**src/rtl/fifo_arb_pkg.sv**
```systemverilog
// Shared definitions for the two-requester FIFO write arbiter.
//   - arb_state_e : arbiter FSM state encoding (IDLE, SERVE0, SERVE1)
//   - DEF_WIDTH   : default data word width (matches the 4-bit FIFO)
//   - DEF_BURST_MAX / DEF_BURST_W : default burst length and counter width
package fifo_arb_pkg;

    typedef enum logic [1:0] {
        IDLE   = 2'd0,
        SERVE0 = 2'd1,
        SERVE1 = 2'd2
    } arb_state_e;

    localparam int DEF_WIDTH     = 4;
    localparam int DEF_BURST_MAX = 8;
    localparam int DEF_BURST_W   = 8;

endpackage : fifo_arb_pkg

```
**src/rtl/fifo_wr_arbiter.sv**
```systemverilog
// Round-robin write arbiter with bounded bursts placing two producers onto
// the single write port of a synchronous FIFO. Stalls on fifo_full without
// dropping or duplicating words.
//
// Ports:
//   clock      in   rising-edge clock
//   reset      in   asynchronous active-high reset
//   req0/req1  in   requester N has a word on dataN
//   data0/1    in   requester words (WIDTH bits)
//   fifo_full  in   FIFO full flag
//   gnt0/gnt1  out  registered: requester N owns the write port
//   ack0/ack1  out  combinational: requester N word accepted this cycle
//   write      out  combinational: FIFO write strobe
//   fifo_in    out  combinational: FIFO write data
module fifo_wr_arbiter
    import fifo_arb_pkg::*;
#(
    parameter int WIDTH     = DEF_WIDTH,
    parameter int BURST_MAX = DEF_BURST_MAX,
    parameter int BURST_W   = DEF_BURST_W
) (
    input  logic             clock,
    input  logic             reset,
    input  logic             req0,
    input  logic [WIDTH-1:0] data0,
    input  logic             req1,
    input  logic [WIDTH-1:0] data1,
    input  logic             fifo_full,
    output logic             gnt0,
    output logic             gnt1,
    output logic             ack0,
    output logic             ack1,
    output logic             write,
    output logic [WIDTH-1:0] fifo_in
);

    arb_state_e         state_q, state_d;
    logic [BURST_W-1:0] beat_cnt_q, beat_cnt_d;
    logic               rr_last_q, rr_last_d;   // 0: requester 0 last served, 1: requester 1
    logic               gnt0_q, gnt1_q;
    logic               last_beat_s;

    // Grants come straight from flops, so an async reset kills acks/write at once.
    assign ack0    = gnt0_q & req0 & ~fifo_full;
    assign ack1    = gnt1_q & req1 & ~fifo_full;
    assign write   = ack0 | ack1;
    assign fifo_in = gnt1_q ? data1 : data0;
    assign gnt0    = gnt0_q;
    assign gnt1    = gnt1_q;

    // The word being acked now is the BURST_MAX-th of this grant.
    assign last_beat_s = (beat_cnt_q == BURST_W'(BURST_MAX - 1));

    // Next-state logic: grant selection, burst counting and round-robin pointer.
    always_comb begin
        state_d    = state_q;
        beat_cnt_d = beat_cnt_q;
        rr_last_d  = rr_last_q;
        case (state_q)
            IDLE: begin
                if (req0 && req1) begin
                    // Tie goes to whoever was not served most recently.
                    state_d = rr_last_q ? SERVE0 : SERVE1;
                end else if (req0) begin
                    state_d = SERVE0;
                end else if (req1) begin
                    state_d = SERVE1;
                end else begin
                    state_d = IDLE;
                end
            end
            SERVE0: begin
                if (!req0 || (ack0 && last_beat_s)) begin
                    rr_last_d  = 1'b0;
                    beat_cnt_d = '0;
                    if (req1) begin
                        state_d = SERVE1;
                    end else if (req0) begin
                        state_d = SERVE0;
                    end else begin
                        state_d = IDLE;
                    end
                end else if (ack0) begin
                    beat_cnt_d = beat_cnt_q + BURST_W'(1);
                end else begin
                    // Stalled on fifo_full: hold grant and count.
                    beat_cnt_d = beat_cnt_q;
                end
            end
            SERVE1: begin
                if (!req1 || (ack1 && last_beat_s)) begin
                    rr_last_d  = 1'b1;
                    beat_cnt_d = '0;
                    if (req0) begin
                        state_d = SERVE0;
                    end else if (req1) begin
                        state_d = SERVE1;
                    end else begin
                        state_d = IDLE;
                    end
                end else if (ack1) begin
                    beat_cnt_d = beat_cnt_q + BURST_W'(1);
                end else begin
                    beat_cnt_d = beat_cnt_q;
                end
            end
            default: begin
                state_d    = IDLE;
                beat_cnt_d = '0;
            end
        endcase
    end

    // State, burst counter, round-robin pointer and registered grants.
    always_ff @(posedge clock or posedge reset) begin
        if (reset) begin
            state_q    <= IDLE;
            beat_cnt_q <= '0;
            rr_last_q  <= 1'b1;
            gnt0_q     <= 1'b0;
            gnt1_q     <= 1'b0;
        end else begin
            state_q    <= state_d;
            beat_cnt_q <= beat_cnt_d;
            rr_last_q  <= rr_last_d;
            gnt0_q     <= (state_d == SERVE0);
            gnt1_q     <= (state_d == SERVE1);
        end
    end

endmodule : fifo_wr_arbiter
```
**config.mk**
```make
export PLATFORM = asap7
export DESIGN_NAME = fifo_wr_arbiter
export DESIGN_NICKNAME = d
export VERILOG_FILES = /design/src/rtl/fifo_arb_pkg.sv /design/src/rtl/fifo_wr_arbiter.sv
export SDC_FILE = /design/constraint.sdc
export NUM_CORES = 1
export LEC_CHECK = 0
export ABC_AREA = 1
export BUFFER_PORTS_ARGS = -buffer_cell BUFx2_ASAP7_75t_R
export CAP_MARGIN = 40
export CORE_MARGIN = 1
export CORE_UTILIZATION = 45
export CORNER = TC
export CTS_CLUSTER_DIAMETER = 30
export DETAILED_ROUTE_END_ITERATION = 6
export GPL_ROUTABILITY_DRIVEN = 0
export PLACE_DENSITY = 0.7
export SYNTH_ARGS = -nofsm -noshare
export SYNTH_HDL_FRONTEND = slang
export SYNTH_SLANG_ARGS = --single-unit
```
**constraint.sdc**
```tcl
# times in ps, capacitances in fF
create_clock -name clock -period 330 [get_ports clock]
set_clock_uncertainty 20 [all_clocks]
set_input_delay 16.5 -clock clock [delete_from_list [all_inputs] [get_ports clock]]
set_output_delay 16.5 -clock clock [all_outputs]
set_load 1 [all_outputs]
```
==> impl_metrics.csv, run 1 <==
group,metric,value,unit
routing,vias,1014,
sta,tightest_slew,96.3,ps
cts,numCtsBuffers,3,
synthesis,ys_top_cells_by_area,"DFFASRHQNx1 (30%), AOI21x1 (9.2%), NOR2x1 (8.1%), AO21x1 (6.9%), XOR2x2 (5.7%)",
power_and_ir_drop,power.net_switching,0.135,mW
final_layout,register_area,4.17,sq um
sta,grt_setup_unrepaired,"false",
floorplan,rows,20,
cts,worstSkewPairLatency,40,ps
setup_path,cp.required,334,ps
cts,clk_pin_slew,21,ps
routing,drt_pass1_iterations,2,
setup_path,crit_fanout,8,
floorplan,ios,22,
floorplan,initial_core_util,47.0,%
final_layout,drive_gt1_share,39.7,%
power_and_ir_drop,clkPwrFrac,8.6,%
global_routing,gr-total-overflow,0,
cts,cts_root_buf,"BUFx2",
final_layout,multi_input_area,8.03,sq um
routing,vias_per_cell,5.45,
synthesis,ys_seq_area_share,29.9,%
power_and_ir_drop,p_per_area,17200,nW/um^2
final_layout,fin_util,57.4,%
power_and_ir_drop,seqPwrFrac,27.0,%
global_routing,grt_pass1_wl,410,microns
routing,routedWlPerCell,1.25,microns
routing,drc,0,
final_layout,n_fill_cell,165,
placed_design,dp_slack,42.7,ps
cts,cts.sinks,11,
sta,period_minus_slack,282,ps
sta,whs,7.70,ps
global_routing,grt_max_degree,17,
global_routing,track_usage,5.38,%
floorplan,core_area,29.7,sq um
sta,setup_ws,47.6,ps
floorplan,die_w,7.57,microns
setup_path,crit_path_end_kind,"flop",
global_routing,grt_pass1_vias,961,
floorplan,dieArea,57.3,sq um
cts,cts_tree,"done",
power_and_ir_drop,finalPower,0.293,mW
setup_path,critPathKind,"reg -> reg",
sta,slew_headroom,69.9,%
final_layout,antenna_cells,0,
final_layout,final_cells,186,
power_and_ir_drop,ir_drop,9.86,mV
synthesis,synth.distinct_cells,29,
placed_design,place_inst,178,
sta,max_freq,3540,MHz
final_layout,syn_to_final_growth,22.2,%
cts,cts.path.max_buffers,2,
run,drv_cap,0,
sta,fin_crit_sh,85.6,%
placed_design,dpl_cell_area,16.5,sq um
sta,finalSetupViolations,0,
power_and_ir_drop,p_leak,11.4,nW
placed_design,io_buffers,21,
final_layout,layout.nets,160,
power_and_ir_drop,intPower,0.159,mW
sta,setup_tns,0,ps
synthesis,avgSynthCellArea,0.127,sq um
floorplan,die_h,7.57,microns
synthesis,synth_top_area_share,29.9,%
sta,hold_viol_final,0,
routing,drt_wl_total,233,microns
routing,first_iter_violations,20,
setup_path,crit_arrival,286,ps
min_path,hp-class,"in -> async",
synthesis,synth_cells,110,
outcome,status,"finished, final reports clean",
synthesis,synth_largest_area_cell,"DFFASRHQNx1",
setup_path,cp-start-kind,"flop",
final_layout,final_area,17.1,sq um
power_and_ir_drop,power_switching_share,45.9,%
routing,ant_nets,0,
synthesis,syn_area,14.0,sq um
synthesis,ys_ff_latch,11,
sta,drv_slew,0,
synthesis,ys.warnings.count,1,
cts,htreeDepth,1,
power_and_ir_drop,p_comb_share,64.4,%
placed_design,post-dp-hpwl,193,microns
==> registers in the layout, summed over array words and instances, names as in the netlist <==
register    count
rr_last_q       1
gnt1            1
beat_cnt_q      8
gnt0            1
==> routing by layer <==
metal	routed length (microns)	global-route usage, %	up-vias
M7	0	0	-
M6	0	0	0
M5	14	1.02	0
M4	14	2.28	23
M3	117	10.7	45
M2	86	12.2	536
M1	-	-	410
==> critical path: stages, from the launching register on <==
cell and delay, ps:
DFFASRHQNx1 76, NOR2x2 25, NAND2x1 20, NOR2x1 22, AOI21x1 24, NAND2x2 26, NAND2x2 22, OAI21x1 14
AOI21x1 13
==> cell usage in the layout, fill, tap and decap left out, drive strengths merged, types with 5 or more instances in the layout <==
cell type   n
NAND2       9
AOI21      11
INV        17
AO21       13
BUF        31
XOR2        5
NOR2       14
TIEHI      11
DFFASRHQN  11
AND2        7
==> timing repair <==
action	4_1_cts	5_1_grt
gates resized for setup	0	0
hold endpoints to repair	13	0
setup buffers	0	0
hold buffers	4	0
==> power groups by stage <==
stage	Sequential [mW]	Combinational, mW	Clock (mW)
finish	0.0791	0.189	0.0252
global route	0.0806	0.199	0.0271
CTS	0.0793	0.190	0.0259
detailed placement	0.0804	0.189	0
global placement	0.0801	0.186	0
floorplan	0.0794	0.179	0
==> final timing paths <==
kind,depth (start not counted),slack (ps),end,from
max,8,48,beat_cnt_q[7]$_DFFE_PP0P_,beat_cnt_q[1]$_DFFE_PP0P_
min,4,8,beat_cnt_q[6]$_DFFE_PP0P_,reset
max reg2reg,8,48,beat_cnt_q[7]$_DFFE_PP0P_,beat_cnt_q[1]$_DFFE_PP0P_
min reg2reg,2,58,rr_last_q$_DFFE_PP1P_,rr_last_q$_DFFE_PP1P_
max in group asynchronous,4,232,rr_last_q$_DFFE_PP1P_,reset
min in group clock,4,9,gnt0$_DFF_PP0_,req0
==> layout make-up <==
class | instances | share of cell area (%)
multi-input cells | 76 | 47.1
clock buffers | 4 | 1.71
flip-flops and latches | 11 | 24.4
repair buffers | 27 | 11.7
tie cells | 11 | 2.82
well taps | 40 | 6.83
inverters | 17 | 5.47
==> kinds of logic after synthesis <==
family / share of synthesized area, %
buffers and inverters: 12.3
other: 0.313
xor gates and xnor gates: 6.89
and+or+nand+nor: 27.3
AOI/OAI and AO/OA: 23.3
DFF: 29.9
==> cells in the mapped netlist <==
master / number
OR2x2: 1
AND3x1: 4
OR4x1: 1
NOR2x2: 1
TIEHIx1: 1
AND4x1: 1
NAND2x1: 6
AO22x1: 1
INVx2: 1
XOR2x2: 5
NOR2x1: 13
AND2x2: 7
AOI22x1: 1
INVx1: 14
INVx3: 1
DFFASRHQNx1: 11
AOI21x1: 11
OA21x2: 4
BUFx3: 1
XNOR2x2: 1
BUFx12f: 1
AO21x1: 11
BUFx6f: 3
INVx11: 1
NAND3x1: 1
AO21x2: 2
NAND2x2: 3
NOR3x1: 1
OAI21x1: 1
Power figures use the tool's default switching activity.
==> run 2, diff against run 1 <==
==> constraint.sdc (replaced) <==
# times in ps, capacitances in fF
create_clock -name clock -period 295 [get_ports clock]
set_clock_uncertainty 20 [all_clocks]
set_input_delay 14.75 -clock clock [delete_from_list [all_inputs] [get_ports clock]]
set_output_delay 14.75 -clock clock [all_outputs]
set_load 1 [all_outputs]
==> run 2 against run 1 <==
Against the previous run:
- cell area is 2.2% higher
- register-to-register slack worse by 34 ps
- wire length is 2.6% higher
- critical path depth stayed put
- largest power group unchanged
- highest routed layer unchanged
==> impl_metrics.csv, run 2 (synthesized netlist as in run 1, its figures left out) <==
group,metric,value,unit
sta,slew_headroom,69.5,%
power_and_ir_drop,p_leak,12.0,nW
final_layout,layout.nets,163,
final_layout,largest_reg_flops,8,
global_routing,grt_pass1_wl,409,microns
floorplan,rows,20,
cts,cts_setup_buffers,0,
run,drv_cap,0,
final_layout,antenna_cells,0,
floorplan,core_area,29.7,sq um
routing,routedWlPerCell,1.26,microns
cts,cts_root_buf,"BUFx2",
cts,clk_pin_slew,22,ps
cts,postCtsHoldBufs,4,
routing,vias_per_cell,5.39,
sta,setup_tns,0,ps
setup_path,cp-start-kind,"flop",
floorplan,die_h,7.57,microns
cts,cts_tree,"done",
power_and_ir_drop,seqPwrFrac,25.2,%
sta,setup_ws,13.2,ps
floorplan,ios,22,
min_path,hp-class,"in -> reg",
cts,cts.sinks,11,
setup_path,crit_path_end_kind,"flop",
global_routing,grt_pass1_vias,983,
routing,drt_wl_total,239,microns
outcome,status,"finished, final reports clean",
final_layout,n_fill_cell,159,
power_and_ir_drop,clkPwrFrac,8.3,%
global_routing,grt_max_degree,17,
sta,hold_viol_final,0,
final_layout,layout_commonest_cell,"BUFx2",
global_routing,gr-total-overflow,0,
sta,tightest_slew,97.7,ps
placed_design,io_buffers,21,
final_layout,final_cells,189,
power_and_ir_drop,ir_drop,14.6,mV
sta,fin_crit_sh,95.5,%
routing,drt_pass1_iterations,2,
sta,finalSetupViolations,0,
cts,numCtsBuffers,3,
final_layout,layout_common_cells,"BUFx2 (29), INVx1 (14), NOR2x1 (13)",
floorplan,die_w,7.57,microns
sta,drv_slew,0,
routing,drc,0,
setup_path,crit_fanout,8,
routing,ant_nets,0,
setup_path,rr_worst_depth,8,
final_layout,drive_gt1_share,40.9,%
placed_design,dp_slack,9.97,ps
routing,vias,1019,
setup_path,crit_arrival,286,ps
power_and_ir_drop,p_per_area,19500,nW/um^2
power_and_ir_drop,power_switching_share,45.1,%
cts,cts_resized,0,
placed_design,place_inst,181,
sta,grt_setup_unrepaired,"false",
final_layout,largest_register,"beat_cnt_q",
cts,htreeDepth,1,
routing,first_iter_violations,20,
sta,period_minus_slack,282,ps
power_and_ir_drop,power.net_switching,0.153,mW
placed_design,post-dp-hpwl,200,microns
global_routing,track_usage,5.43,%
cts,worstSkewPairLatency,41,ps
floorplan,dieArea,57.3,sq um
sta,max_freq,3550,MHz
setup_path,critPathKind,"reg -> reg",
power_and_ir_drop,finalPower,0.340,mW
floorplan,initial_core_util,47.0,%
power_and_ir_drop,intPower,0.187,mW
cts,cts.path.max_buffers,2,
power_and_ir_drop,p_comb_share,66.4,%
setup_path,cp.required,299,ps
final_layout,fin_util,58.7,%
min_path,whs_path_depth,4,
final_layout,syn_to_final_growth,24.9,%
## run 2: cell types whose count changed in the layout (fill, tap and decap cells not counted), sizes merged
cell / change
BUF: +3
## run 2: worst paths after layout
kind	start	end	slack (ps)
worst max register to register	beat_cnt_q[1]$_DFFE_PP0P_	beat_cnt_q[7]$_DFFE_PP0P_	13
max in group asynchronous	reset	rr_last_q$_DFFE_PP1P_	198
worst min-delay path	req0	gnt0$_DFF_PP0_	6
worst min register to register	beat_cnt_q[3]$_DFFE_PP0P_	beat_cnt_q[3]$_DFFE_PP0P_	57
min in group asynchronous	reset	beat_cnt_q[3]$_DFFE_PP0P_	6
worst max-delay path	beat_cnt_q[1]$_DFFE_PP0P_	beat_cnt_q[7]$_DFFE_PP0P_	13
## run 2: worst max-delay path, stage by stage, from the launching register on
cell,delay [ps]
DFFASRHQNx1,76
NOR2x2,26
NAND2x1,20
NOR2x1,22
AOI21x1,25
NAND2x2,26
NAND2x2,23
OAI21x1,14
AOI21x1,13
## run 2: layout make-up
cell class / count / area [sq um] / share of cell area (%)
tie: 11 / 0.481 / 2.76
clock buffer: 4 / 0.292 / 1.67
inverter: 17 / 0.933 / 5.35
tap: 40 / 1.17 / 6.68
timing repair buffer: 30 / 2.38 / 13.6
multi-input combinational: 76 / 8.03 / 46.0
sequential: 11 / 4.17 / 23.9
## run 2: power groups by stage
stage / combinational (mW) / clock (mW) / sequential, mW
after floorplan: 0.200 / 0 / 0.0888
final: 0.226 / 0.0283 / 0.0859
after CTS: 0.227 / 0.0289 / 0.0861
after global placement: 0.223 / 0 / 0.0869
after global routing: 0.237 / 0.0303 / 0.0872
after detailed placement: 0.226 / 0 / 0.0873
## run 2: per-stage QoR
step	cell area, sq um	hold slack [ps]
detailed placement	16.9	20.0
finish	17.5	6.37
global placement	16.9	19.0
CTS	17.5	6.56
global route	17.5	6.54
floorplan	14.4	-3.05
## run 2: per-layer routing
layer / routed length (microns) / up-vias / track usage [%]
M4: 16 / 22 / 2.21
M2: 84 / 531 / 11.2
M1: - / 416 / -
M6: 0 / 0 / 0
M5: 17 / 0 / 1.67
M3: 120 / 50 / 11.4
M7: 0 / - / 0
==> run 3, diff against run 2 <==
--- a/config.mk
+++ b/config.mk
@@ -5,7 +5,6 @@
 export SDC_FILE = /design/constraint.sdc
 export NUM_CORES = 1
 export LEC_CHECK = 0
-export ABC_AREA = 1
 export BUFFER_PORTS_ARGS = -buffer_cell BUFx2_ASAP7_75t_R
 export CAP_MARGIN = 40
 export CORE_MARGIN = 1
@@ -14,7 +13,7 @@
 export CTS_CLUSTER_DIAMETER = 30
 export DETAILED_ROUTE_END_ITERATION = 6
 export GPL_ROUTABILITY_DRIVEN = 0
-export PLACE_DENSITY = 0.7
+export PLACE_DENSITY = 0.71
 export SYNTH_ARGS = -nofsm -noshare
 export SYNTH_HDL_FRONTEND = slang
 export SYNTH_SLANG_ARGS = --single-unit
==> run 3 against run 2 <==
Against the previous run:
- sequential share of layout area up 3.1 points
- clock-buffer cell count did not move
- cell area down 12%
- first-iteration DRC count increased by 30%
- critical path depth fell by 3
- non-clock buffer count increased by 1
- critical path type unchanged
==> impl_metrics.csv, run 3 <==
group,metric,value,unit
outcome,status,"finished, final reports clean",
sta,whs,3.90,ps
synthesis,syn_area,11.5,sq um
sta,max_freq,3510,MHz
power_and_ir_drop,power.net_switching,0.0630,mW
final_layout,fin_util,63.2,%
cts,numCtsBuffers,3,
cts,cts_root_buf,"BUFx2",
setup_path,crit_path_end_kind,"flop",
sta,period_minus_slack,285,ps
final_layout,layout_common_cells,"BUFx2 (31), INVx1 (16), AO21x1 (15), DFFASRHQNx1 (11), TIEHIx1 (11)",
synthesis,ys.warnings.count,1,
global_routing,grt_pass1_wl,410,microns
routing,routedWlPerCell,1.35,microns
synthesis,yosysMostFrequentCell,"INVx1",
floorplan,die_w,7.07,microns
placed_design,io_buffers,21,
cts,cts_tree,"done",
final_layout,largest_reg_flops,8,
final_layout,layout_commonest_cell,"BUFx2",
power_and_ir_drop,finalPower,0.162,mW
sta,hold_viol_final,0,
cts,clk_pin_slew,21,ps
floorplan,dieArea,49.9,sq um
synthesis,ys_seq_area_share,36.1,%
run,drv_cap,0,
synthesis,synth_top_area_share,36.1,%
power_and_ir_drop,p_leak,11.4,nW
placed_design,post-dp-hpwl,180,microns
final_layout,drive_gt1_share,43.5,%
routing,vias,1032,
synthesis,ys_top_cells_by_area,"DFFASRHQNx1 (36%), AO21x1 (11%), INVx1 (6.1%), AND3x1 (5.3%), AO21x2 (5.3%)",
global_routing,grt_max_degree,17,
synthesis,synth_largest_area_cell,"DFFASRHQNx1",
power_and_ir_drop,clkPwrFrac,17.6,%
sta,fin_crit_sh,96.4,%
global_routing,gr-total-overflow,0,
synthesis,avgSynthCellArea,0.122,sq um
floorplan,ios,22,
global_routing,grt_pass1_vias,1014,
routing,vias_per_cell,5.93,
power_and_ir_drop,seqPwrFrac,31.5,%
sta,tightest_slew,97.3,ps
floorplan,initial_core_util,47.3,%
cts,worstSkewPairLatency,40,ps
synthesis,synthArstFlopShare,100,%
setup_path,critPathKind,"reg -> reg",
sta,finalSetupViolations,0,
sta,drv_slew,0,
final_layout,layout.nets,152,
power_and_ir_drop,power_switching_share,39.0,%
routing,drt_pass1_iterations,3,
floorplan,die_h,7.07,microns
setup_path,cp-start-kind,"flop",
floorplan,core_area,24.4,sq um
synthesis,synthFlopType,"DFFASRHQNx1",
global_routing,track_usage,6.15,%
routing,drt_wl_total,235,microns
power_and_ir_drop,p_per_area,10500,nW/um^2
routing,first_iter_violations,26,
setup_path,crit_arrival,290,ps
cts,cts_resized,0,
setup_path,crit_fanout,16,
sta,setup_tns,0,ps
synthesis,synth_cells,95,
final_layout,final_area,15.4,sq um
cts,cts.path.max_buffers,2,
setup_path,cp.required,300,ps
synthesis,ys_ff_latch,11,
power_and_ir_drop,intPower,0.0985,mW
cts,cts.sinks,11,
synthesis,yosys-top-cells-count,"INVx1 (16), AO21x1 (15), DFFASRHQNx1 (11), AND3x1 (7), AO21x2 (6)",
power_and_ir_drop,ir_drop,3.41,mV
floorplan,rows,18,
power_and_ir_drop,p_comb_share,50.9,%
sta,slew_headroom,69.6,%
final_layout,syn_to_final_growth,33.6,%
final_layout,antenna_cells,0,
routing,drc,0,
final_layout,n_fill_cell,143,
min_path,hp-class,"in -> reg",
final_layout,largest_register,"beat_cnt_q",
cts,htreeDepth,1,
synthesis,synth.distinct_cells,25,
sta,grt_setup_unrepaired,"false",
routing,ant_nets,0,
placed_design,dpl_cell_area,14.7,sq um
[run 3: changes by cell type after synthesis, moves of 3 or more]
| cell | before | now |
|---|---|---|
| XOR2x2 | 5 | 0 |
| AND4x1 | 1 | 4 |
| OR2x2 | 1 | 4 |
| AOI21x1 | 11 | 0 |
| NAND2x1 | 6 | 3 |
| AND3x1 | 4 | 7 |
| AO21x1 | 11 | 15 |
| OR3x1 | 0 | 4 |
| NOR2x1 | 13 | 2 |
| AO21x2 | 2 | 6 |
[run 3: final timing paths]
check	start	endpoint	slack [ps]	cells past startpoint
max in group asynchronous	reset	rr_last_q$_DFFE_PP1P_	197	4
hold reg to reg	beat_cnt_q[7]$_DFFE_PP0P_	beat_cnt_q[7]$_DFFE_PP0P_	65	2
setup reg to reg	beat_cnt_q[1]$_DFFE_PP0P_	beat_cnt_q[2]$_DFFE_PP0P_	10	5
setup / recovery	beat_cnt_q[1]$_DFFE_PP0P_	beat_cnt_q[2]$_DFFE_PP0P_	10	5
min in group asynchronous	reset	beat_cnt_q[4]$_DFFE_PP0P_	7	4
hold / removal	fifo_full	beat_cnt_q[0]$_DFFE_PP0P_	4	3
[run 3: worst max-delay path: stages, from the launching register on]
cell and delay [ps]:
DFFASRHQNx1 76, NOR3x1 37, NAND2x2 27, OA22x2 48, AND4x1 38, AO221x1 21
[run 3: logic make-up after synthesis]
| family | Yosys count | synth area share (%) |
|---|---|---|
| flops | 11 | 36.1 |
| compound gates | 29 | 24.9 |
| other cells | 1 | 0.379 |
| simple gates | 34 | 29.7 |
| buf+inv | 20 | 8.96 |
[run 3: what timing repair did]
item / CTS / global route
hold buffers: 6 / 0
setup buffers: 0 / 0
endpoints found under the hold margin: 13 / 0
[run 3: power by group through the flow]
stage	clock, mW	combinational, mW	sequential [mW]
floorplan	0	0.0644	0.0487
detailed placement	0	0.0802	0.0516
finish	0.0284	0.0822	0.0510
CTS	0.0290	0.0819	0.0507
global placement	0	0.0795	0.0512
global route	0.0305	0.0855	0.0516
[run 3: layer usage]
metal,global-route usage [%],wire length (microns),up-vias
M7,0,0,-
M6,0,0,0
M5,3.75,20,0
M4,1.59,15,24
M3,11.8,114,52
M2,13.2,84,555
M1,-,-,401
[run 3: metrics by stage]
stage | setup slack, ps | instances
global route | 1.68 | 174
floorplan | 32.3 | 105
detailed placement | 14.9 | 164
finish | 10.5 | 174
CTS | 13.6 | 174
global placement | 19.9 | 164
[run 3: layout make-up]
class / count / area [sq um] / area share, %
tie cells: 11 / 0.481 / 3.12
inverters: 18 / 0.816 / 5.29
clock buffers: 4 / 0.292 / 1.89
repair buffers: 31 / 2.32 / 15.0
well taps: 36 / 1.05 / 6.81
flip-flops and latches: 11 / 4.17 / 27.0
multi-input cells: 63 / 6.30 / 40.8
